File: src/rtl/uart_led_sensor_pkg.sv
// Shared constants, state types and helpers for the UART LED/sensor endpoint.
package uart_led_sensor_pkg;

    localparam logic [7:0] ASCII_LF = 8'h0A;
    localparam logic [7:0] ASCII_CR = 8'h0D;
    localparam logic [7:0] ASCII_O  = 8'h4F;
    localparam logic [7:0] ASCII_N  = 8'h4E;
    localparam logic [7:0] ASCII_F  = 8'h46;
    localparam logic [7:0] ASCII_S  = 8'h53;

    localparam int RESP_LEN = 4;

    typedef enum logic [1:0] {RX_IDLE, RX_START, RX_DATA, RX_STOP} rx_state_t;
    typedef enum logic [2:0] {TX_IDLE, TX_LOAD, TX_START, TX_DATA, TX_STOP} tx_state_t;

    function automatic int calc_clks_per_bit(input int clk_freq, input int baud_rate);
        return clk_freq / baud_rate;
    endfunction

    function automatic logic [7:0] hex_ascii(input logic [3:0] nibble);
        return (nibble < 4'd10) ? (8'h30 + {4'h0, nibble}) : (8'h37 + {4'h0, nibble});
    endfunction

endpackage

File: src/rtl/uart_led_sensor_rx.sv
// UART 8N1 receiver: 2-FF synchronizer, mid-bit sampling FSM and stop-bit framing check.
module uart_led_sensor_rx
    import uart_led_sensor_pkg::*;
#(
    parameter int CLKS_PER_BIT = 434
) (
    input  logic       i_Clock,
    input  logic       i_Rst,
    input  logic       i_rx,
    output logic       o_valid,
    output logic [7:0] o_byte
);

    localparam int CNT_W = $clog2(CLKS_PER_BIT + 1);
    localparam logic [CNT_W-1:0] HALF_LAST = CNT_W'(CLKS_PER_BIT / 2 - 1);
    localparam logic [CNT_W-1:0] FULL_LAST = CNT_W'(CLKS_PER_BIT - 1);

    rx_state_t        state, next_state;
    logic             rx_meta, rx_sync, rx_prev;
    logic [CNT_W-1:0] cnt;
    logic [2:0]       bit_idx;
    logic [7:0]       shift;
    logic             sample;

    // rx_prev lags rx_sync by one cycle so a falling edge can be seen on clean data.
    always_ff @(posedge i_Clock or negedge i_Rst) begin
        if (!i_Rst) begin
            rx_meta <= 1'b1;
            rx_sync <= 1'b1;
            rx_prev <= 1'b1;
        end else begin
            rx_meta <= i_rx;
            rx_sync <= rx_meta;
            rx_prev <= rx_sync;
        end
    end

    always_ff @(posedge i_Clock or negedge i_Rst) begin
        if (!i_Rst) state <= RX_IDLE;
        else        state <= next_state;
    end

    assign sample = (state == RX_START) ? (cnt == HALF_LAST)
                                        : ((state != RX_IDLE) && (cnt == FULL_LAST));

    always_comb begin
        next_state = state;
        case (state)
            RX_IDLE:  if (rx_prev && !rx_sync) next_state = RX_START;
            RX_START: if (sample) next_state = rx_sync ? RX_IDLE : RX_DATA;
            RX_DATA:  if (sample && bit_idx == 3'd7) next_state = RX_STOP;
            RX_STOP:  if (sample) next_state = RX_IDLE;
            default:  next_state = RX_IDLE;
        endcase
    end

    always_comb begin
        o_valid = (state == RX_STOP) && sample && rx_sync;
        o_byte  = shift;
    end

    always_ff @(posedge i_Clock or negedge i_Rst) begin
        if (!i_Rst) begin
            cnt     <= '0;
            bit_idx <= '0;
            shift   <= '0;
        end else begin
            if (state == RX_IDLE || sample) cnt <= '0;
            else                            cnt <= cnt + 1'b1;
            if (state == RX_START) begin
                bit_idx <= '0;
            end else if (state == RX_DATA && sample) begin
                bit_idx <= bit_idx + 1'b1;
                shift   <= {rx_sync, shift[7:1]};
            end
        end
    end

endmodule

File: src/rtl/uart_led_sensor.sv
// UART command endpoint: ONd/OFd lines drive the LED bank, STATUS replies "S<hex><hex>\n"
// with a free-running synthetic sensor count.
module uart_led_sensor
    import uart_led_sensor_pkg::*;
#(
    parameter int CLK_FREQ    = 50_000_000,
    parameter int BAUD_RATE   = 115200,
    parameter int SENSOR_DIV  = 50_000,
    parameter int MAX_CMD_LEN = 8
) (
    input  logic       i_Clock,
    input  logic       i_Rst,
    input  logic       FPGA_RXD,
    output logic       FPGA_TXD,
    output logic [7:0] o_LEDs
);

    localparam int CLKS_PER_BIT = calc_clks_per_bit(CLK_FREQ, BAUD_RATE);
    localparam int CNT_W  = $clog2(CLKS_PER_BIT + 1);
    localparam int LEN_W  = $clog2(MAX_CMD_LEN + 1);
    localparam int IDX_W  = $clog2(MAX_CMD_LEN);
    localparam int DIV_W  = $clog2(SENSOR_DIV);
    localparam int BYTE_W = $clog2(RESP_LEN);
    localparam logic [CNT_W-1:0]  FULL_LAST = CNT_W'(CLKS_PER_BIT - 1);
    localparam logic [BYTE_W-1:0] LAST_BYTE = BYTE_W'(RESP_LEN - 1);

    logic                         rx_valid;
    logic [7:0]                   rx_byte;
    logic [MAX_CMD_LEN-1:0][7:0]  cmd_buf, status_pat;
    logic [LEN_W-1:0]             cmd_len;
    logic                         overflow, line_done;
    logic                         digit_ok, is_on, is_off, is_status;
    logic [2:0]                   led_idx;
    logic [DIV_W-1:0]             sensor_div;
    logic [7:0]                   sensor, sensor_latched;
    logic                         resp_req;
    tx_state_t                    tx_state, tx_next;
    logic [CNT_W-1:0]             tx_cnt;
    logic                         tx_bit_done;
    logic [2:0]                   tx_bit;
    logic [BYTE_W-1:0]            tx_byte_idx;
    logic [7:0]                   tx_shift;

    function automatic logic [7:0] resp_byte(input logic [BYTE_W-1:0] idx, input logic [7:0] value);
        case (idx)
            BYTE_W'(0): return ASCII_S;
            BYTE_W'(1): return hex_ascii(value[7:4]);
            BYTE_W'(2): return hex_ascii(value[3:0]);
            default:    return ASCII_LF;
        endcase
    endfunction

    uart_led_sensor_rx #(.CLKS_PER_BIT(CLKS_PER_BIT)) u_rx (
        .i_Clock (i_Clock),
        .i_Rst   (i_Rst),
        .i_rx    (FPGA_RXD),
        .o_valid (rx_valid),
        .o_byte  (rx_byte)
    );

    // Unused buffer slots are kept at zero so a whole-buffer compare matches exact length.
    always_ff @(posedge i_Clock or negedge i_Rst) begin
        if (!i_Rst) begin
            cmd_buf   <= '0;
            cmd_len   <= '0;
            overflow  <= 1'b0;
            line_done <= 1'b0;
        end else begin
            line_done <= rx_valid && (rx_byte == ASCII_LF);
            if (line_done) begin
                cmd_buf  <= '0;
                cmd_len  <= '0;
                overflow <= 1'b0;
            end else if (rx_valid && rx_byte != ASCII_CR && rx_byte != ASCII_LF) begin
                if (cmd_len < LEN_W'(MAX_CMD_LEN)) begin
                    cmd_buf[cmd_len[IDX_W-1:0]] <= rx_byte;
                    cmd_len <= cmd_len + 1'b1;
                end else begin
                    overflow <= 1'b1;
                end
            end
        end
    end

    always_comb begin
        status_pat    = '0;
        status_pat[0] = "S";
        status_pat[1] = "T";
        status_pat[2] = "A";
        status_pat[3] = "T";
        status_pat[4] = "U";
        status_pat[5] = "S";
        digit_ok  = (cmd_buf[2] >= 8'h31) && (cmd_buf[2] <= 8'h38);
        led_idx   = cmd_buf[2][2:0] - 3'd1;
        is_on     = line_done && !overflow && (cmd_len == LEN_W'(3)) &&
                    (cmd_buf[0] == ASCII_O) && (cmd_buf[1] == ASCII_N) && digit_ok;
        is_off    = line_done && !overflow && (cmd_len == LEN_W'(3)) &&
                    (cmd_buf[0] == ASCII_O) && (cmd_buf[1] == ASCII_F) && digit_ok;
        is_status = line_done && !overflow && (cmd_len == LEN_W'(6)) && (cmd_buf == status_pat);
    end

    always_ff @(posedge i_Clock or negedge i_Rst) begin
        if (!i_Rst)      o_LEDs <= 8'h00;
        else if (is_on)  o_LEDs[led_idx] <= 1'b1;
        else if (is_off) o_LEDs[led_idx] <= 1'b0;
    end

    always_ff @(posedge i_Clock or negedge i_Rst) begin
        if (!i_Rst) begin
            sensor_div <= '0;
            sensor     <= 8'h00;
        end else if (sensor_div == DIV_W'(SENSOR_DIV - 1)) begin
            sensor_div <= '0;
            sensor     <= sensor + 1'b1;
        end else begin
            sensor_div <= sensor_div + 1'b1;
        end
    end

    // A STATUS arriving while a reply is queued or in flight is dropped.
    always_ff @(posedge i_Clock or negedge i_Rst) begin
        if (!i_Rst) begin
            resp_req       <= 1'b0;
            sensor_latched <= 8'h00;
        end else if (is_status && tx_state == TX_IDLE && !resp_req) begin
            resp_req       <= 1'b1;
            sensor_latched <= sensor;
        end else if (tx_state == TX_LOAD) begin
            resp_req <= 1'b0;
        end
    end

    always_ff @(posedge i_Clock or negedge i_Rst) begin
        if (!i_Rst) tx_state <= TX_IDLE;
        else        tx_state <= tx_next;
    end

    assign tx_bit_done = (tx_cnt == FULL_LAST);

    always_comb begin
        tx_next = tx_state;
        case (tx_state)
            TX_IDLE:  if (resp_req) tx_next = TX_LOAD;
            TX_LOAD:  tx_next = TX_START;
            TX_START: if (tx_bit_done) tx_next = TX_DATA;
            TX_DATA:  if (tx_bit_done && tx_bit == 3'd7) tx_next = TX_STOP;
            TX_STOP:  if (tx_bit_done) tx_next = (tx_byte_idx == LAST_BYTE) ? TX_IDLE : TX_START;
            default:  tx_next = TX_IDLE;
        endcase
    end

    always_comb begin
        case (tx_state)
            TX_START: FPGA_TXD = 1'b0;
            TX_DATA:  FPGA_TXD = tx_shift[0];
            default:  FPGA_TXD = 1'b1;
        endcase
    end

    // The next reply byte is loaded at the end of STOP so bytes go out back to back.
    always_ff @(posedge i_Clock or negedge i_Rst) begin
        if (!i_Rst) begin
            tx_cnt      <= '0;
            tx_bit      <= '0;
            tx_byte_idx <= '0;
            tx_shift    <= 8'hFF;
        end else begin
            if (tx_state == TX_IDLE || tx_state == TX_LOAD || tx_bit_done) tx_cnt <= '0;
            else                                                          tx_cnt <= tx_cnt + 1'b1;
            case (tx_state)
                TX_LOAD: begin
                    tx_byte_idx <= '0;
                    tx_bit      <= '0;
                    tx_shift    <= resp_byte('0, sensor_latched);
                end
                TX_DATA: if (tx_bit_done) begin
                    tx_bit   <= tx_bit + 1'b1;
                    tx_shift <= {1'b1, tx_shift[7:1]};
                end
                TX_STOP: if (tx_bit_done && tx_byte_idx != LAST_BYTE) begin
                    tx_byte_idx <= tx_byte_idx + 1'b1;
                    tx_shift    <= resp_byte(tx_byte_idx + BYTE_W'(1), sensor_latched);
                end
                default: ;
            endcase
        end
    end

endmodule

File: config.mk
export PLATFORM = ihp-sg13g2
export DESIGN_NAME = uart_led_sensor
export DESIGN_NICKNAME = d
export VERILOG_FILES = /design/src/rtl/uart_led_sensor_pkg.sv /design/src/rtl/uart_led_sensor_rx.sv /design/src/rtl/uart_led_sensor.sv
export SDC_FILE = /design/constraint.sdc
export NUM_CORES = 1
export LEC_CHECK = 0
export BUFFER_PORTS_ARGS = -buffer_cell sg13g2_buf_4
export CELL_PAD_IN_SITES_DETAIL_PLACEMENT = 0
export CELL_PAD_IN_SITES_GLOBAL_PLACEMENT = 1
export CORE_MARGIN = 30
export CORE_UTILIZATION = 40
export CTS_CLUSTER_SIZE = 6
export DETAILED_ROUTE_END_ITERATION = 8
export GPL_ROUTABILITY_DRIVEN = 0
export PLACE_DENSITY = 0.68
export SLEW_MARGIN = 20
export SYNTH_ARGS = -nofsm -noshare
export SYNTH_HDL_FRONTEND = slang
export SYNTH_SLANG_ARGS = --single-unit
File: constraint.sdc
create_clock -name i_Clock -period 1.7 [get_ports i_Clock]
set_input_delay 0.255 -clock i_Clock [delete_from_list [all_inputs] [get_ports i_Clock]]
set_output_delay 0.255 -clock i_Clock [all_outputs]
set_load 0.02 [all_outputs]
File: ihp-sg13g2_excerpts/config.mk
# Excerpt of ihp-sg13g2/config.mk
# The design's config.mk overrides what is set with ?=.
export DONT_USE_CELLS += \
sg13g2_lgcp_1 \
sg13g2_sighold \
sg13g2_slgcp_1 \
sg13g2_dfrbp_2
export IO_PLACER_V ?= Metal2
export IO_PLACER_H ?= Metal3
export MIN_ROUTING_LAYER    ?= Metal2
export MAX_ROUTING_LAYER    ?= Metal5
File: ihp-sg13g2_excerpts/tech.lef
# Excerpt of ihp-sg13g2/lef/sg13g2_tech.lef
LAYER Metal1
  TYPE ROUTING ;
  DIRECTION HORIZONTAL ;
  PITCH 0.42 ;
  WIDTH 0.16 ;
END Metal1
LAYER Metal2
  TYPE ROUTING ;
  DIRECTION VERTICAL ;
  PITCH 0.48 ;
  WIDTH 0.20 ;
END Metal2
LAYER Metal3
  TYPE ROUTING ;
  DIRECTION HORIZONTAL ;
  PITCH 0.42 ;
  WIDTH 0.20 ;
END Metal3
LAYER Metal4
  TYPE ROUTING ;
  DIRECTION VERTICAL ;
  PITCH 0.48 ;
  WIDTH 0.20 ;
END Metal4
LAYER Metal5
  TYPE ROUTING ;
  DIRECTION HORIZONTAL ;
  PITCH 0.42 ;
  WIDTH 0.20 ;
END Metal5
# Excerpt of ihp-sg13g2/lef/sg13g2_stdcell.lef
SITE CoreSite
  CLASS CORE ;
  SIZE 0.48 BY 3.78 ;
END CoreSite
File: ihp-sg13g2_excerpts/setRC.tcl
# Excerpt of ihp-sg13g2/setRC.tcl
# kohm/um and pF/um, for estimates until the routed wires are extracted.
set_layer_rc -layer Metal2 -resistance 2.53519E-03 -capacitance 1.69121E-04
set_layer_rc -layer Metal3 -resistance 1.54329E-03 -capacitance 1.82832E-04
set_layer_rc -layer Metal4 -resistance 6.31424E-04 -capacitance 1.66454E-04
set_layer_rc -layer Metal5 -resistance 6.84051E-04 -capacitance 8.57431E-05
set_wire_rc -signal -resistance 2.07259E-03 -capacitance 1.73072E-04
set_wire_rc -clock -resistance 2.48603E-03 -capacitance 1.44812E-04
File: ihp-sg13g2_excerpts/cells.lib
/* An excerpt, not the whole library; the values are those that the flow read. It holds, for a
   selection of cell families, the type with the most total area after synthesis of the first run.
   It also covers part of the worst setup path after layout of the first run. Some of that path's
   arcs have their delay table, in full. The other tables are samples, cut to their first index
   points. Other cells, attributes and tables are omitted. */
/* ihp-sg13g2/lib/sg13g2_stdcell_typ_1p20V_25C.lib */
library (sg13g2_stdcell_typ_1p20V_25C) {
  delay_model : table_lookup;
  capacitive_load_unit (1,pf);
  leakage_power_unit : "1pW";
  time_unit : "1ns";
  voltage_unit : "1V";
  nom_temperature : 25;
  nom_voltage : 1.2;
  operating_conditions (sg13g2_stdcell_typ_1p20V_25C) {
    process : 1;
    temperature : 25;
    voltage : 1.2;
  }
  power_lut_template (POWER_7x7ds1) {
    variable_1 : input_transition_time;
    variable_2 : total_output_net_capacitance;
  }
  lu_table_template (TIMING_DELAY_7x7ds1) {
    variable_1 : input_net_transition;
    variable_2 : total_output_net_capacitance;
  }
  power_lut_template (passive_POWER_7x1ds1) {
    variable_1 : input_transition_time;
  }
  cell (sg13g2_a21oi_1) {
    area : 9.072;
    cell_leakage_power : 114.477;
    pin (Y) {
      direction : "output";
      function : "!((A1*A2)+B1)";
      max_capacitance : 0.3;
    }
    pin (A1) {
      direction : "input";
      capacitance : 0.00301392;
    }
    pin (A2) {
      direction : "input";
      capacitance : 0.00304949;
    }
    pin (B1) {
      direction : "input";
      capacitance : 0.00287829;
    }
  }
  cell (sg13g2_dfrbpq_1) {
    area : 48.9888;
    cell_leakage_power : 510.516;
    pin (Q) {
      direction : "output";
      function : "IQ";
      max_capacitance : 0.3;
      timing () {
        related_pin : "CLK";
        timing_sense : non_unate;
        timing_type : rising_edge;
        cell_rise (TIMING_DELAY_7x7ds1) {
          index_1 ("0.0186, 0.0966, 0.174, 0.3294, 0.6408, 1.263, 2.5074");
          index_2 ("0.001, 0.0234, 0.039, 0.0648, 0.108, 0.18, 0.3");
          values ( \
            "0.156312, 0.221556, 0.264872, 0.336742, 0.456284, 0.655461, 0.98727", \
            "0.193883, 0.259702, 0.303134, 0.374646, 0.494267, 0.693571, 1.02603", \
            "0.219552, 0.28525, 0.328671, 0.400172, 0.519756, 0.718981, 1.05283", \
            "0.258003, 0.323679, 0.367198, 0.438686, 0.558207, 0.75734, 1.0894", \
            "0.313349, 0.378983, 0.422406, 0.494019, 0.613563, 0.812697, 1.14462", \
            "0.389671, 0.455303, 0.498808, 0.570266, 0.689911, 0.889149, 1.22102", \
            "0.492522, 0.55849, 0.601935, 0.673454, 0.793027, 0.992345, 1.32417" \
          );
        }
      }
    }
    pin (CLK) {
      direction : "input";
      capacitance : 0.00276968;
      internal_power () {
        rise_power (passive_POWER_7x1ds1) {
          index_1 ("0.0186, 0.0966");
          values ( \
            "0.0110468, 0.0106605" \
          );
        }
      }
    }
    pin (D) {
      direction : "input";
      capacitance : 0.00141962;
    }
    pin (RESET_B) {
      direction : "input";
      capacitance : 0.00508666;
    }
    ff (IQ,IQN) {
      clear : "RESET_B'";
      clocked_on : "CLK";
      next_state : "D";
    }
  }
  cell (sg13g2_inv_1) {
    area : 5.4432;
    pin (Y) {
      direction : "output";
      function : "!(A)";
      max_capacitance : 0.3;
      timing () {
        related_pin : "A";
        timing_sense : negative_unate;
        timing_type : combinational;
        cell_fall (TIMING_DELAY_7x7ds1) {
          index_1 ("0.0186, 0.0966, 0.174, 0.3294, 0.6408, 1.263, 2.5074");
          index_2 ("0.001, 0.0234, 0.039, 0.0648, 0.108, 0.18, 0.3");
          values ( \
            "0.0198838, 0.0721482, 0.106608, 0.163526, 0.258838, 0.417664, 0.68239", \
            "0.0396842, 0.11785, 0.155482, 0.21366, 0.309006, 0.467732, 0.732414", \
            "0.0504068, 0.151895, 0.196172, 0.259858, 0.357974, 0.517016, 0.781368", \
            "0.0639681, 0.20284, 0.259958, 0.33725, 0.447722, 0.613551, 0.87889", \
            "0.0825663, 0.278092, 0.355484, 0.457674, 0.59548, 0.788178, 1.07181", \
            "0.10692, 0.382434, 0.493138, 0.633677, 0.820791, 1.06594, 1.40599", \
            "0.138582, 0.518518, 0.678865, 0.883179, 1.1421, 1.4823, 1.92415" \
          );
        }
      }
    }
    pin (A) {
      direction : "input";
      capacitance : 0.00286745;
    }
  }
  cell (sg13g2_nor2_1) {
    area : 7.2576;
    pin (Y) {
      direction : "output";
      function : "!(A+B)";
      max_capacitance : 0.3;
      timing () {
        related_pin : "A";
        timing_sense : negative_unate;
        timing_type : combinational;
        cell_rise (TIMING_DELAY_7x7ds1) {
          index_1 ("0.0186, 0.0966, 0.174, 0.3294, 0.6408, 1.263, 2.5074");
          index_2 ("0.001, 0.0234, 0.039, 0.0648, 0.108, 0.18, 0.3");
          values ( \
            "0.0419479, 0.172917, 0.262696, 0.410879, 0.65908, 1.07259, 1.76256", \
            "0.0656106, 0.20404, 0.294121, 0.442904, 0.691418, 1.10509, 1.79543", \
            "0.078468, 0.231196, 0.322426, 0.471306, 0.720053, 1.13415, 1.82326", \
            "0.0942048, 0.278964, 0.376611, 0.528871, 0.778382, 1.19248, 1.88214", \
            "0.113173, 0.354733, 0.468592, 0.635964, 0.89528, 1.31255, 2.0027", \
            "0.138483, 0.462657, 0.607311, 0.806095, 1.09842, 1.54006, 2.23976", \
            "0.171975, 0.607649, 0.801928, 1.06065, 1.41535, 1.92632, 2.68189" \
          );
        }
      }
    }
    pin (A) {
      direction : "input";
      capacitance : 0.00304068;
    }
    pin (B) {
      direction : "input";
      capacitance : 0.00291906;
    }
  }
  cell (sg13g2_o21ai_1) {
    area : 9.072;
    cell_leakage_power : 126.64;
    pin (Y) {
      direction : "output";
      function : "!((A1+A2)*B1)";
      max_capacitance : 0.3;
      internal_power () {
        related_pin : "B1";
        rise_power (POWER_7x7ds1) {
          index_1 ("0.0186, 0.0966, 0.174");
          index_2 ("0.001, 0.0234");
          values ( \
            "0.00172614, 0.00224959", \
            "0.00156982, 0.00200902", \
            "0.00172095, 0.00186158" \
          );
        }
      }
    }
    pin (A1) {
      direction : "input";
      capacitance : 0.00337155;
    }
    pin (A2) {
      direction : "input";
      capacitance : 0.0033406;
    }
    pin (B1) {
      direction : "input";
      capacitance : 0.00320963;
    }
  }
}
; Word level (Yosys, flattened, before mapping)
; Index checks and enable logic that the tools add are counted.
[classes]
n_addsub = 13
multipliers = 0
n_div = 0
order_cmp = 9
n_eq_ne = 37
shifts = 0
mux = 47
n_bitwise = 4
reduce_logical = 51
[ops]
columns = op, count
row1 = 64-bit two-way mux, 3
row2 = 64-bit bitwise mux, 1
row3 = 64-bit by 47-bit == test with 1-bit output (second input constant), 1
row4 = 8-bit two-way mux, 5
row5 = 6-bit by 4-bit adder with 7-bit output (first input constant), 4
row6 = 1-bit logical AND, 25
row7 = 8-bit demux with 3-bit select, 1
row8 = 8-bit by 7-bit == test with 1-bit output (second input constant), 3
row9 = 8-bit one-hot mux with 3 select lines, 1
row10 = 3-bit two-way mux, 7
row11 = 7-bit one-hot mux with 3 select lines, 1
row12 = 9-bit by 1-bit adder with 9-bit output (second input constant), 2
row13 = 9-bit == test (second input constant), 2
row14 = 9-bit two-way mux, 2
row15 = 16-bit by 1-bit adder with 16-bit output (second input constant), 1
row16 = 16-bit == test (second input constant), 1
row17 = 16-bit two-way mux, 1
row18 = 2-bit inequality test (second input constant), 8
row19 = 8-bit by 4-bit inequality test with 1-bit output (second input constant), 2
row20 = 2-bit nonzero test, 8
row21 = 3-bit one-hot mux with 5 select lines, 1
row22 = 2-bit two-way mux, 7
row23 = 7-bit two-way mux, 2
row24 = 4-bit less-than comparator (second input constant), 3
row25 = other kinds (38), 69
[word_totals]
reg_bits = 161
latchBits = 0
ram_bits = 0
romBits = 0
elab_cells = 189
mem_count = 0

; Logic depth before layout (Yosys ltp)
; Gate-level depths: netlist of the first run.
[depth]
word_depth = 9
ltp_mapped = 10
ltp_nobuf = 5

; Cells and area by module
; From an unflattened synthesis of the first run, not the netlist that was laid out.
[hier_totals]
cells_unflattened = 827
area_unflattened_um2 = 14670.8
[by_module_without_submodules]
columns = module, n_inst, cells_per_inst, area_each_um2, seq_area_each_um2
row1 = uart_led_sensor, 1, 725, 12609.7, 6662.5
row2 = uart_led_sensor_rx, 1, 102, 2061.1, 1224.7

; Worst setup path after synthesis of the first run
; No wires, ideal clock.
[synth_path]
kind = register to register
startpoint = reg u_rx.cnt[0]
endpoint = reg cmd_buf[5] (netlist bit)
setup_time_ns = 0.126
arrival_ns = 1.122
setup_slack_ns = 0.452
path_stages_with_launch = 10
n_path_buf = 4
cell_sequence = dfrbpq_1 -> buf_8 -> nor2b_2 -> nand4_1 -> buf_2 -> a221oi_1 -> buf_2 -> buf_8 -> nand4_1 -> a21oi_1
[synth_via]
elab_chain_cells = 9
elab_cells_between_ends = 10
cone_classes = eq/ne: 2 / mux: 1 / reduce/logical: 7
[synth_rtl]
columns = item, line
row1 = from (decl), uart_led_sensor_rx.sv:20  ; logic [CNT_W-1:0] cnt;
row2 = from (signal assigned), uart_led_sensor_rx.sv:69  ; else cnt <= cnt + 1'b1;
row3 = 9-bit == test, uart_led_sensor_rx.sv:44  ; : ((state != RX_IDLE) && (cnt == FULL_LAST));
row4 = 1-bit logical AND, uart_led_sensor_rx.sv:44
row5 = 1-bit two-way mux *, uart_led_sensor_rx.sv:43  ; assign sample = (state == RX_START) ? (cnt == HALF_LAST)
row6 = 1-bit logical AND * (2 in a row), uart_led_sensor_rx.sv:58  ; o_valid = (state == RX_STOP) && sample && rx_sync;
row7 = 1-bit logical AND * (2 in a row), uart_led_sensor.sv:74  ; end else if (rx_valid && rx_byte != ASCII_CR && rx_byte != ASCII_LF) begin
row8 = 2-bit nonzero test (no source line) *, -
row9 = 2-bit AND reduction (no source line) *, -
row10 = "to (signal, indexed assignment)", uart_led_sensor.sv:76  ; cmd_buf[cmd_len[IDX_W-1:0]] <= rx_byte;
row11 = to (decl), uart_led_sensor.sv:29  ; logic [MAX_CMD_LEN-1:0][7:0] cmd_buf, status_pat;
; Mark *: on every way between the ends. The rest lies on a longest branch, timed or not.
; A chain may end at the register's enable or synchronous reset.

; Worst setup path in the final report of the first run
[layout_path]
startpoint = reg tx_state[1]
endpoint = out FPGA_TXD
[layout_via]
elab_chain_cells = 2
elab_cells_between_ends = 3
cone_classes = eq/ne: 2 / mux: 1
[layout_rtl]
columns = item, line
row1 = from (decl), uart_led_sensor.sv:37  ; tx_state_t tx_state, tx_next;
row2 = from (signal assigned), uart_led_sensor.sv:135  ; else tx_state <= tx_next;
row3 = 3-bit by 2-bit == test with 1-bit output, uart_led_sensor.sv:153  ; case (tx_state)
row4 = 1-bit one-hot mux with 2 select lines *, uart_led_sensor.sv:153
row5 = to (decl), uart_led_sensor.sv:14  ; output logic FPGA_TXD,
; Marked as above.

; The excerpt's cells in the synthesized netlist of the first run
[synth_cells_by_type]
columns = cell_type, count, area_um2
row1 = dfrbpq_1, 161, 7887.2
row2 = o21ai_1, 90, 816.5
row3 = a21oi_1, 83, 753.0
row4 = nor2_1, 40, 290.3
row5 = inv_1, 35, 190.5
row6 = other types (29), 432, 4791.5
row7 = all cells, 841, 14729.0

; Cell delays on the worst setup path of the routed design of the first run
; With extracted wires. A load is pins plus wire; the timer also models wire resistance, so a delay can differ from the table's value at that load.
[layout_launch]
kind = register to output
launch_clock_arrival_ns = 0.3673
[layout_arcs]
columns = cell_type, pins, edge_in_out, input_wire_delay_ns, in_slew_ns, load_pF, arc_delay_ns, t_out_ns
row1 = dfrbpq_1, CLK->Q, rise->rise, 0.0000, 0.0241, 0.0357, 0.2582, 0.6255
row2 = buf_1, A->X, rise->rise, 0.0002, 0.1499, 0.0239, 0.1653, 0.7909
row3 = inv_1, A->Y, rise->fall, 0.0001, 0.1040, 0.0394, 0.1600, 0.9509
row4 = nor2_1, A->Y, fall->rise, 0.0005, 0.1321, 0.0084, 0.1192, 1.0706
row5 = o21ai_1, B1->Y, rise->fall, 0.0001, 0.0944, 0.0108, 0.1000, 1.1708
row6 = buf_4, A->X, fall->fall, 0.0002, 0.0898, 0.0255, 0.1135, 1.2844
[layout_path_end]
arrival_ns = 1.2852
required_time_ns = 1.4450
setup_slack_ns = 0.1598

==> results of run 1 <==
logic make-up after synthesis:
logic type | count (synthesis) | synth area share, %
compound gates | 193 | 12.3
buf+inv | 109 | 6.11
simple gates | 299 | 19.3
flops | 161 | 53.5
xor+xnor | 39 | 3.84
mux | 40 | 4.93
placed cells by master (no fill, tap or decap), types with 3 or more instances in the layout:
cell        n
a21o_1     10
a21oi_1    83
a22oi_1     8
and2_1     15
and3_1      5
and4_1      3
buf_1      92
buf_16     16
buf_2       9
buf_4      12
buf_8      33
dfrbpq_1  161
inv_1      36
mux2_1     40
nand2_1    35
nand2b_1   13
nand3_1    61
nand3b_1    3
nand4_1    55
nor2_1     40
nor2b_1    23
nor3_1     10
nor4_1     19
nor4_2      3
o21ai_1    90
or2_1       5
or4_1       5
xnor2_1    24
xor2_1     15
stage by stage:
| stage | cells | setup slack, ns | total power, W | area [µm²] | utilization [%] |
|---|---|---|---|---|---|
| 2_1_floorplan | 841 | 0.452 | 0.00544 | 14700 | - |
| 3_3_place_gp | 880 | 0.202 | 0.00551 | 14900 | 41.3 |
| 3_5_place_dp | 880 | 0.152 | 0.00552 | 14900 | 41.3 |
| 4_1_cts | 931 | 0.135 | 0.00957 | 16500 | 45.5 |
| 5_1_grt | 931 | 0.0543 | 0.00978 | 16500 | 45.5 |
| 6_report | 931 | 0.160 | 0.00952 | 16500 | 45.5 |
cell type report:
type	instances	area, µm²	area share, %
clock inverter	1	5.44	0.0331
timing repair buffer	114	940	5.71
clock buffer	49	1500	9.13
multi-input combinational	571	5940	36.1
inverter	35	191	1.16
sequential	161	7890	47.9
per-layer routing:
layer | vias to the layer above | global-route usage [%]
Metal5 | - | 0
Metal2 | 2960 | 14.2
Metal4 | 0 | 0.0277
Metal1 | 3288 | -
Metal3 | 130 | 8.94
where the power goes:
part           total (W)  switching (W)  internal [W]
Combinational   0.000195       0.000109     0.0000857
Clock            0.00404        0.00125       0.00279
Sequential       0.00528      0.0000580       0.00523
Total            0.00952        0.00142       0.00810
worst max path at each step:
| stage | start | endpoint | slack, ns | depth (start not counted) |
|---|---|---|---|---|
| floorplan | u_rx.cnt[0] | cmd_buf[5] | 0.45 | 9 |
| global placement | u_rx.cnt[6] | cmd_len[0] | 0.20 | 7 |
| detailed placement | u_rx.cnt[3] | cmd_len[0] | 0.15 | 7 |
| CTS | u_rx.cnt[3] | cmd_len[0] | 0.14 | 7 |
| global route | u_rx.cnt[3] | cmd_len[0] | 0.05 | 7 |
| finish | tx_state[1] | FPGA_TXD | 0.16 | 5 |
critical path, delay by kind of cell (launching register included):
family,cells,cell delay [ns]
simple gates,1,0.12
buf+inv,3,0.44
flops,1,0.26
compound gates,1,0.10
synthesized netlist by cell type (6+ instances only):
| cell type | count | area (µm²) |
|---|---|---|
| nand2b_1 | 13 | 118 |
| nor3_1 | 10 | 90.7 |
| buf_2 | 9 | 81.6 |
| dfrbpq_1 | 161 | 7890 |
| a21oi_1 | 83 | 753 |
| and2_1 | 15 | 136 |
| buf_8 | 6 | 142 |
| inv_1 | 35 | 191 |
| buf_4 | 8 | 116 |
| a21o_1 | 10 | 127 |
| buf_1 | 51 | 370 |
| nor2b_1 | 23 | 209 |
| xnor2_1 | 24 | 348 |
| o21ai_1 | 90 | 816 |
| mux2_1 | 40 | 726 |
| xor2_1 | 15 | 218 |
| nand2_1 | 35 | 254 |
| nand3_1 | 61 | 553 |
| a22oi_1 | 8 | 86.8 |
| nor2_1 | 40 | 290 |
| nand4_1 | 55 | 599 |
| nor4_1 | 19 | 207 |
registers in the layout, indices dropped and copies added (netlist names), 2 cells and up:
register	count
tx_state	3
tx_bit	3
o_LEDs	8
u_rx.o_byte	8
sensor_latched	8
sensor	8
sensor_div	16
cmd_buf	64
tx_byte_idx	2
u_rx.state	2
tx_cnt	9
tx_shift	8
cmd_len	4
u_rx.bit_idx	3
u_rx.cnt	9
repair_timing:
item / CTS / global route
setup endpoints to repair: 0 / 1
hold buffers: 1 / 0
gates resized for setup: 0 / 1
hold endpoints to repair: 1 / 0
==> results.sh, run 1 <==
export IMPL_status="finished with violations"
export IMPL_violations="fanout limit"
export IMPL_cts_root_buf="buf_8"
export IMPL_timing_rr_end="cmd_buf[60]"
export IMPL_endpoint_kind="primary output"
export IMPL_cp_required_ns=1.44
export IMPL_hp_start="u_rx.rx_meta"
export IMPL_grt_pass1_wl_um=42400
export IMPL_viasPerCell=6.85
export IMPL_vias=6378
export IMPL_grt_pass1_vias=6540
export IMPL_timing_fmax_ghz=0.649
export IMPL_r2r_start="u_rx.cnt[0]"
export IMPL_area_delta_synth_final_pct=11.8
export IMPL_fin_crit_ns=1.54
export IMPL_track_usage_pct=5.64
export IMPL_clkTransAtPathRegs_ns=0.03
export IMPL_cellPowerDensity_nw_per_um2=578
export IMPL_syn_area_um2=14700
export IMPL_nFillCells=2107
export IMPL_drtAntennaViolNets=0
export IMPL_antenna_cells=0
export IMPL_cts_made_buffers=49
export IMPL_cp_cell_sequence="buf_1 -> inv_1 -> nor2_1 -> o21ai_1 -> buf_4"
export IMPL_metal3_length_um=11600
export IMPL_drive_gt1_share_pct=8.27
export IMPL_final_setup_tns_ns=0
export IMPL_dp_hpwl_um=19100
export IMPL_syn_area_per_cell_um2=17.5
export IMPL_critPathKind="reg2out"
export IMPL_cts_sinks=161
export IMPL_dieArea_um2=63500
export IMPL_highest_layer="Metal4"
export IMPL_post_drt_wl_per_cell_um=28.2
export IMPL_drc=0
export IMPL_wl_metal2_um=13900
export IMPL_p_leak_nw=1330
export IMPL_start_util_pct=40.7
export IMPL_rsz0062_at_grt="no"
export IMPL_crit_arrival_ns=1.29
export IMPL_yosysSeqAreaShare_pct=53.5
export IMPL_yosys_register_bits=161
export IMPL_holdPathEnd="u_rx.rx_sync"
export IMPL_rows=50
export IMPL_wirelength_um=26200
export IMPL_maxSlewViolCount=0
export IMPL_r2r_worst_path_cells=8
export IMPL_firstDrtPassIters=4
export IMPL_taps=0
export IMPL_syn_nets=844
export IMPL_fp_coreArea_um2=36200
export IMPL_ioPinCount=12
export IMPL_peakVddDrop_mv=7.84
export IMPL_cts_tree="done"
export IMPL_io_buffers=11
export IMPL_final_setup_viol_count=0
export IMPL_gr_total_overflow=0
export IMPL_relSlewSlack_pct=79.1
export IMPL_fin_skew_ns=0.00461
export IMPL_critPathMaxStageDelay_ns=0.26
export IMPL_fin_crit_sh_pct=90.6
export IMPL_die_w_um=252
export IMPL_cap_violations=0
export IMPL_hold_slack_ns=0.192
export IMPL_ys_warn_count=1
export IMPL_synth_top_flop_cell="dfrbpq_1"
export IMPL_drtIter0Drc=339
export IMPL_wl_metal4_um=715
export IMPL_min_path_cells=0
export IMPL_cts_setup_buffers=0
export IMPL_path_max_fanout=8
export IMPL_antenna_found_initial=0
export IMPL_grt_max_degree=17
export IMPL_reg2reg_slack_ns=0.20
export IMPL_hp_class="reg2reg"
export IMPL_nets=935
export IMPL_tightest_slew_ns=0.525
export IMPL_cts_buffer_depth=3
export IMPL_synth_distinct_cells=34
export IMPL_synth_cells=841
export IMPL_hold_viol=0
export IMPL_slowest_stage="dfrbpq_1"
export IMPL_cts_htree_levels=5
export IMPL_cp_start_kind="flip-flop"
export IMPL_insertion_delay_ns=0.37
export IMPL_die_h_um=252
export IMPL_drv_fanout=1
Note: power is estimated with default switching activity, not from simulation.
==> run 2: changes to the inputs <==
--- a/config.mk
+++ b/config.mk
@@ -5,13 +5,13 @@
 export SDC_FILE = /design/constraint.sdc
 export NUM_CORES = 1
 export LEC_CHECK = 0
-export BUFFER_PORTS_ARGS = -buffer_cell sg13g2_buf_4
 export CELL_PAD_IN_SITES_DETAIL_PLACEMENT = 0
 export CELL_PAD_IN_SITES_GLOBAL_PLACEMENT = 1
-export CORE_MARGIN = 30
+export CORE_MARGIN = 20
 export CORE_UTILIZATION = 40
 export CTS_CLUSTER_SIZE = 6
 export DETAILED_ROUTE_END_ITERATION = 8
+export DONT_BUFFER_PORTS = 1
 export GPL_ROUTABILITY_DRIVEN = 0
 export PLACE_DENSITY = 0.68
 export SLEW_MARGIN = 20
==> results.sh, run 2 (synthesis results as in run 1) <==
export IMPL_status="finished with violations"
export IMPL_violations="fanout limit"
export IMPL_cts_setup_buffers=0
export IMPL_hp_class="in2async"
export IMPL_fp_coreArea_um2=36200
export IMPL_insertion_delay_ns=0.37
export IMPL_io_buffers=0
export IMPL_tightest_slew_ns=0.480
export IMPL_relSlewSlack_pct=80.9
export IMPL_r2r_worst_path_cells=8
export IMPL_start_util_pct=40.7
export IMPL_switching_share_pct=14.2
export IMPL_maxSlewViolCount=0
export IMPL_drtIter0Drc=345
export IMPL_cp_common_cell="buf_1"
export IMPL_viasPerCell=6.92
export IMPL_drv_fanout=1
export IMPL_cts_buffer_depth=3
export IMPL_ioPinCount=12
export IMPL_clkTransAtPathRegs_ns=0.03
export IMPL_cp_start_kind="flip-flop"
export IMPL_wl_metal4_um=466
export IMPL_p_leak_nw=1350
export IMPL_seq_power_share_pct=56.1
export IMPL_final_setup_tns_ns=0
export IMPL_rows=50
export IMPL_cts_sinks=161
export IMPL_fin_skew_ns=0.00480
export IMPL_largest_register_ffs=64
export IMPL_timing_fmax_ghz=0.660
export IMPL_mostFrequentLayoutCell="dfrbpq_1"
export IMPL_endpoint_kind="flip-flop"
export IMPL_firstDrtPassIters=4
export IMPL_path_max_fanout=7
export IMPL_die_w_um=232
export IMPL_cap_violations=0
export IMPL_gr_total_overflow=0
export IMPL_combinationalPowerShare_pct=1.3
export IMPL_critPathMaxStageDelay_ns=0.24
export IMPL_power_switching_w=0.00134
export IMPL_dieArea_um2=53800
export IMPL_wl_metal2_um=13500
export IMPL_antenna_found_initial=0
export IMPL_slowest_stage="dfrbpq_1"
export IMPL_fin_crit_sh_pct=89.2
export IMPL_die_h_um=232
export IMPL_cp_required_ns=1.94
export IMPL_cts_tree="done"
export IMPL_nets=894
export IMPL_intPower_w=0.00809
export IMPL_drtAntennaViolNets=0
export IMPL_dpl_cell_count=839
export IMPL_grt_pass1_wl_um=40100
export IMPL_dp_hpwl_um=17100
export IMPL_track_usage_pct=6.13
export IMPL_cp_cell_sequence="nor2b_2 -> nand4_1 -> buf_1 -> a21o_1 -> buf_2 -> buf_1 -> o21ai_1 -> a21oi_1"
export IMPL_reg2reg_slack_ns=0.18
export IMPL_critPathKind="reg2reg"
export IMPL_final_cell_count_no_fill=890
export IMPL_grt_max_degree=162
export IMPL_antenna_cells=0
export IMPL_top_register="cmd_buf"
export IMPL_taps=0
export IMPL_drive_gt1_share_pct=7.42
export IMPL_largestRegisters="cmd_buf: 64 flops, sensor_div: 16 flops"
export IMPL_wirelength_um=24500
export IMPL_hold_viol=0
export IMPL_crit_arrival_ns=1.75
export IMPL_layout_common_cells="dfrbpq_1, o21ai_1, a21oi_1"
export IMPL_area_delta_synth_final_pct=9.25
export IMPL_post_drt_wl_per_cell_um=27.5
export IMPL_r2r_start="u_rx.cnt[0]"
export IMPL_cellPowerDensity_nw_per_um2=586
export IMPL_vias=6163
export IMPL_nFillCells=2123
export IMPL_cts_htree_levels=5
export IMPL_timing_rr_end="cmd_buf[12]"
export IMPL_fin_crit_ns=1.52
export IMPL_cts_made_buffers=49
export IMPL_clkPwrFrac_pct=42.6
export IMPL_drc=0
export IMPL_grt_pass1_vias=6352
export IMPL_final_setup_viol_count=0
export IMPL_cts_root_buf="buf_8"
export IMPL_peakVddDrop_mv=8.24
export IMPL_final_util_pct=44.5
export IMPL_metal3_length_um=10500
export IMPL_rsz0062_at_grt="no"
## run 2: what timing repair did
item                                   4_1_cts  5_1_grt
gates resized for setup                      0        0
endpoints found under the hold margin        1        0
hold buffers                                 1        0
## run 2: power groups by stage
stage	registers (W)	logic [W]	clock network (W)
6_report	0.00529	0.000127	0.00401
3_5_place_dp	0.00533	0.000126	0
3_3_place_gp	0.00532	0.000123	0
4_1_cts	0.00528	0.000129	0.00407
5_1_grt	0.00529	0.000141	0.00424
2_1_floorplan	0.00531	0.000124	0
## run 2: cell type report
| type | instances | area, µm² | area share [%] |
|---|---|---|---|
| clock buffer | 49 | 1500 | 9.35 |
| timing repair buffer | 73 | 562 | 3.50 |
| clock inverter | 1 | 5.44 | 0.0338 |
| sequential | 161 | 7890 | 49.0 |
| multi-input combinational | 571 | 5940 | 36.9 |
| inverter | 35 | 191 | 1.18 |
## run 2: metrics by stage
stage / setup WS [ns] / power (W) / hold slack, ns / instance area, µm²
2_1_floorplan: 0.452 / 0.00544 / 0.184 / 14700
4_1_cts: 0.162 / 0.00948 / 0.0512 / 16100
3_3_place_gp: 0.236 / 0.00545 / 0.185 / 14600
3_5_place_dp: 0.193 / 0.00545 / 0.186 / 14600
6_report: 0.184 / 0.00943 / 0.00333 / 16100
5_1_grt: 0.0580 / 0.00967 / 0.0677 / 16100
## run 2: worst max-delay path by stage
| stage | start | to |
|---|---|---|
| 5_1_grt | u_rx.cnt[3] | cmd_buf[28] |
| 3_3_place_gp | u_rx.cnt[0] | cmd_buf[11] |
| 4_1_cts | tx_state[1] | FPGA_TXD |
| 6_report | u_rx.cnt[0] | cmd_buf[12] |
| 2_1_floorplan | u_rx.cnt[0] | cmd_buf[5] |
| 3_5_place_dp | u_rx.cnt[0] | cmd_buf[20] |
## run 2: worst max-delay path, delay by kind of cell (launching register included)
kind                   cells  cell delay (ns)
DFF                        1             0.24
and+or+nand+nor            2             0.30
buffers and inverters      3             0.44
AOI/OAI and AO/OA          3             0.40
## run 2: metal layers
| layer | share of wire (%) | track usage [%] |
|---|---|---|
| Metal3 | 43 | 9.38 |
| Metal5 | 0.0082 | 0 |
| Metal4 | 1.9 | 0.105 |
| Metal2 | 55 | 15.8 |
==> run 3: changes to the inputs <==
--- a/config.mk
+++ b/config.mk
@@ -14,6 +14,7 @@
 export DONT_BUFFER_PORTS = 1
 export GPL_ROUTABILITY_DRIVEN = 0
 export PLACE_DENSITY = 0.68
+export SETUP_SLACK_MARGIN = 0.2
 export SLEW_MARGIN = 20
 export SYNTH_ARGS = -nofsm -noshare
 export SYNTH_HDL_FRONTEND = slang
==> results.sh, run 3 (synthesis results as in run 1) <==
export IMPL_status="finished with violations"
export IMPL_violations="fanout limit"
export IMPL_antenna_found_initial=0
export IMPL_cts_root_buf="buf_8"
export IMPL_antenna_cells=0
export IMPL_top_register="cmd_buf"
export IMPL_start_util_pct=40.7
export IMPL_die_w_um=232
export IMPL_slowest_stage="dfrbpq_1"
export IMPL_globalRoutemetal2Util_pct=15.8
export IMPL_final_cell_count_no_fill=898
export IMPL_layout_common_cells="dfrbpq_1, o21ai_1, a21oi_1"
export IMPL_tightest_slew_ns=0.352
export IMPL_cts_sinks=161
export IMPL_dieArea_um2=53800
export IMPL_hp_class="in2async"
export IMPL_cellPowerDensity_nw_per_um2=581
export IMPL_track_usage_pct=6.13
export IMPL_cap_violations=0
export IMPL_path_max_fanout=7
export IMPL_taps=0
export IMPL_cts_buffer_depth=3
export IMPL_grt_max_degree=162
export IMPL_timing_fmax_ghz=0.705
export IMPL_rows=50
export IMPL_metal4_usage_pct=0.105
export IMPL_die_h_um=232
export IMPL_drive_gt1_share_pct=9.80
export IMPL_clkTransAtPathRegs_ns=0.03
export IMPL_fin_crit_sh_pct=83.4
export IMPL_drc=0
export IMPL_p_leak_nw=1340
export IMPL_nFillCells=2117
export IMPL_cp_cell_sequence="nor2b_2 -> nand3_1 -> a221oi_1 -> buf_2 -> buf_8 -> buf_1 -> nand4_1 -> a21oi_1"
export IMPL_cts_made_buffers=49
export IMPL_grt_pass1_vias=6357
export IMPL_viasPerCell=6.95
export IMPL_area_delta_synth_final_pct=10.4
export IMPL_gr_total_overflow=0
export IMPL_cts_htree_levels=5
export IMPL_use_metal3_pct=9.37
export IMPL_critPathMaxStageDelay_ns=0.23
export IMPL_power_w=0.00946
export IMPL_crit_arrival_ns=1.65
export IMPL_ioPinCount=12
export IMPL_firstDrtPassIters=4
export IMPL_dpl_cell_count=839
export IMPL_critPathKind="reg2reg"
export IMPL_maxSlewViolCount=0
export IMPL_fin_crit_ns=1.42
export IMPL_dp_hpwl_um=17100
export IMPL_hold_viol=0
export IMPL_insertion_delay_ns=0.37
export IMPL_peakVddDrop_mv=8.25
export IMPL_rsz0062_at_grt="yes"
export IMPL_drtIter0Drc=351
export IMPL_cp_start_kind="flip-flop"
export IMPL_largestRegisters="cmd_buf: 64 flops, sensor_div: 16 flops"
export IMPL_drv_fanout=1
export IMPL_cp_required_ns=1.94
export IMPL_io_buffers=0
export IMPL_mostFrequentLayoutCell="dfrbpq_1"
export IMPL_largest_register_ffs=64
export IMPL_final_setup_tns_ns=0
export IMPL_final_setup_viol_count=0
export IMPL_drtAntennaViolNets=0
export IMPL_nets=902
export IMPL_fp_coreArea_um2=36200
export IMPL_relSlewSlack_pct=86.0
export IMPL_post_drt_wl_per_cell_um=27.4
export IMPL_grt_busiest_layer="Metal2"
export IMPL_grt_pass1_wl_um=40100
export IMPL_endpoint_kind="flip-flop"
export IMPL_fin_skew_ns=0.00480
export IMPL_cts_tree="done"
export IMPL_wirelength_um=24600
export IMPL_vias=6241
-- run 3: cell types whose count changed in the layout (fill, tap and decap cells not counted), sizes merged --
cell and change:
buf +8
-- run 3: metal layers --
| metal | wire, µm | up-vias |
|---|---|---|
| Metal2 | 13400 | 2909 |
| Metal4 | 679 | 0 |
| Metal1 | - | 3215 |
| Metal5 | 0 | - |
| Metal3 | 10600 | 117 |
-- run 3: repair_timing --
item | in CTS | in global routing
hold buffers | 1 | 0
gates resized for setup | 2 | 23
setup buffers | 0 | 8
endpoints found under the setup margin | 10 | 79
pin swaps | 0 | 9
endpoints found under the hold margin | 1 | 0
-- run 3: final timing paths --
| path | depth (start not counted) | to | slack (ns) | from |
|---|---|---|---|---|
| max | 8 | cmd_buf[20] | 0.28 | u_rx.cnt[6] |
| min | 0 | tx_shift[3] | 0.002 | i_Rst |
| max reg2reg | 8 | cmd_buf[20] | 0.28 | u_rx.cnt[6] |
| min reg2reg | 0 | u_rx.rx_sync | 0.19 | u_rx.rx_meta |
| max in group asynchronous | 0 | u_rx.bit_idx[2] | 1.57 | i_Rst |
| min in group i_Clock | 0 | u_rx.rx_sync | 0.19 | u_rx.rx_meta |
-- run 3: where the power goes --
part / switching (W) / internal (W)
sequential: 0.0000571 / 0.00523
combinational: 0.0000594 / 0.0000930
clock: 0.00123 / 0.00279
-- run 3: cell type report --
cell class,count,area (µm²),share of cell area (%)
Timing Repair Buffer,81,680,4.18
Clock inverter,1,5.44,0.0335
Clock buffer,49,1500,9.25
Multi-Input combinational cell,571,5990,36.8
Sequential cell,161,7890,48.5
Inverter,35,192,1.18
-- run 3: metrics by stage --
step           setup slack, ns  hold WS, ns  area (µm²)  util (%)
3_3_place_gp             0.236        0.185       14600      40.2
3_5_place_dp             0.193        0.186       14600      40.2
5_1_grt                  0.173       0.0678       16300      44.9
2_1_floorplan            0.452        0.184       14700         -
4_1_cts                  0.208       0.0512       16100      44.5
6_report                 0.282      0.00249       16300      44.9
-- run 3: critical path, delay by kind of cell (launching register included) --
family | cells | cell delay [ns]
AND/OR/NAND/NOR | 3 | 0.41
buffers and inverters | 3 | 0.37
AO/OA/AOI/OAI | 2 | 0.28
flip-flops | 1 | 0.23
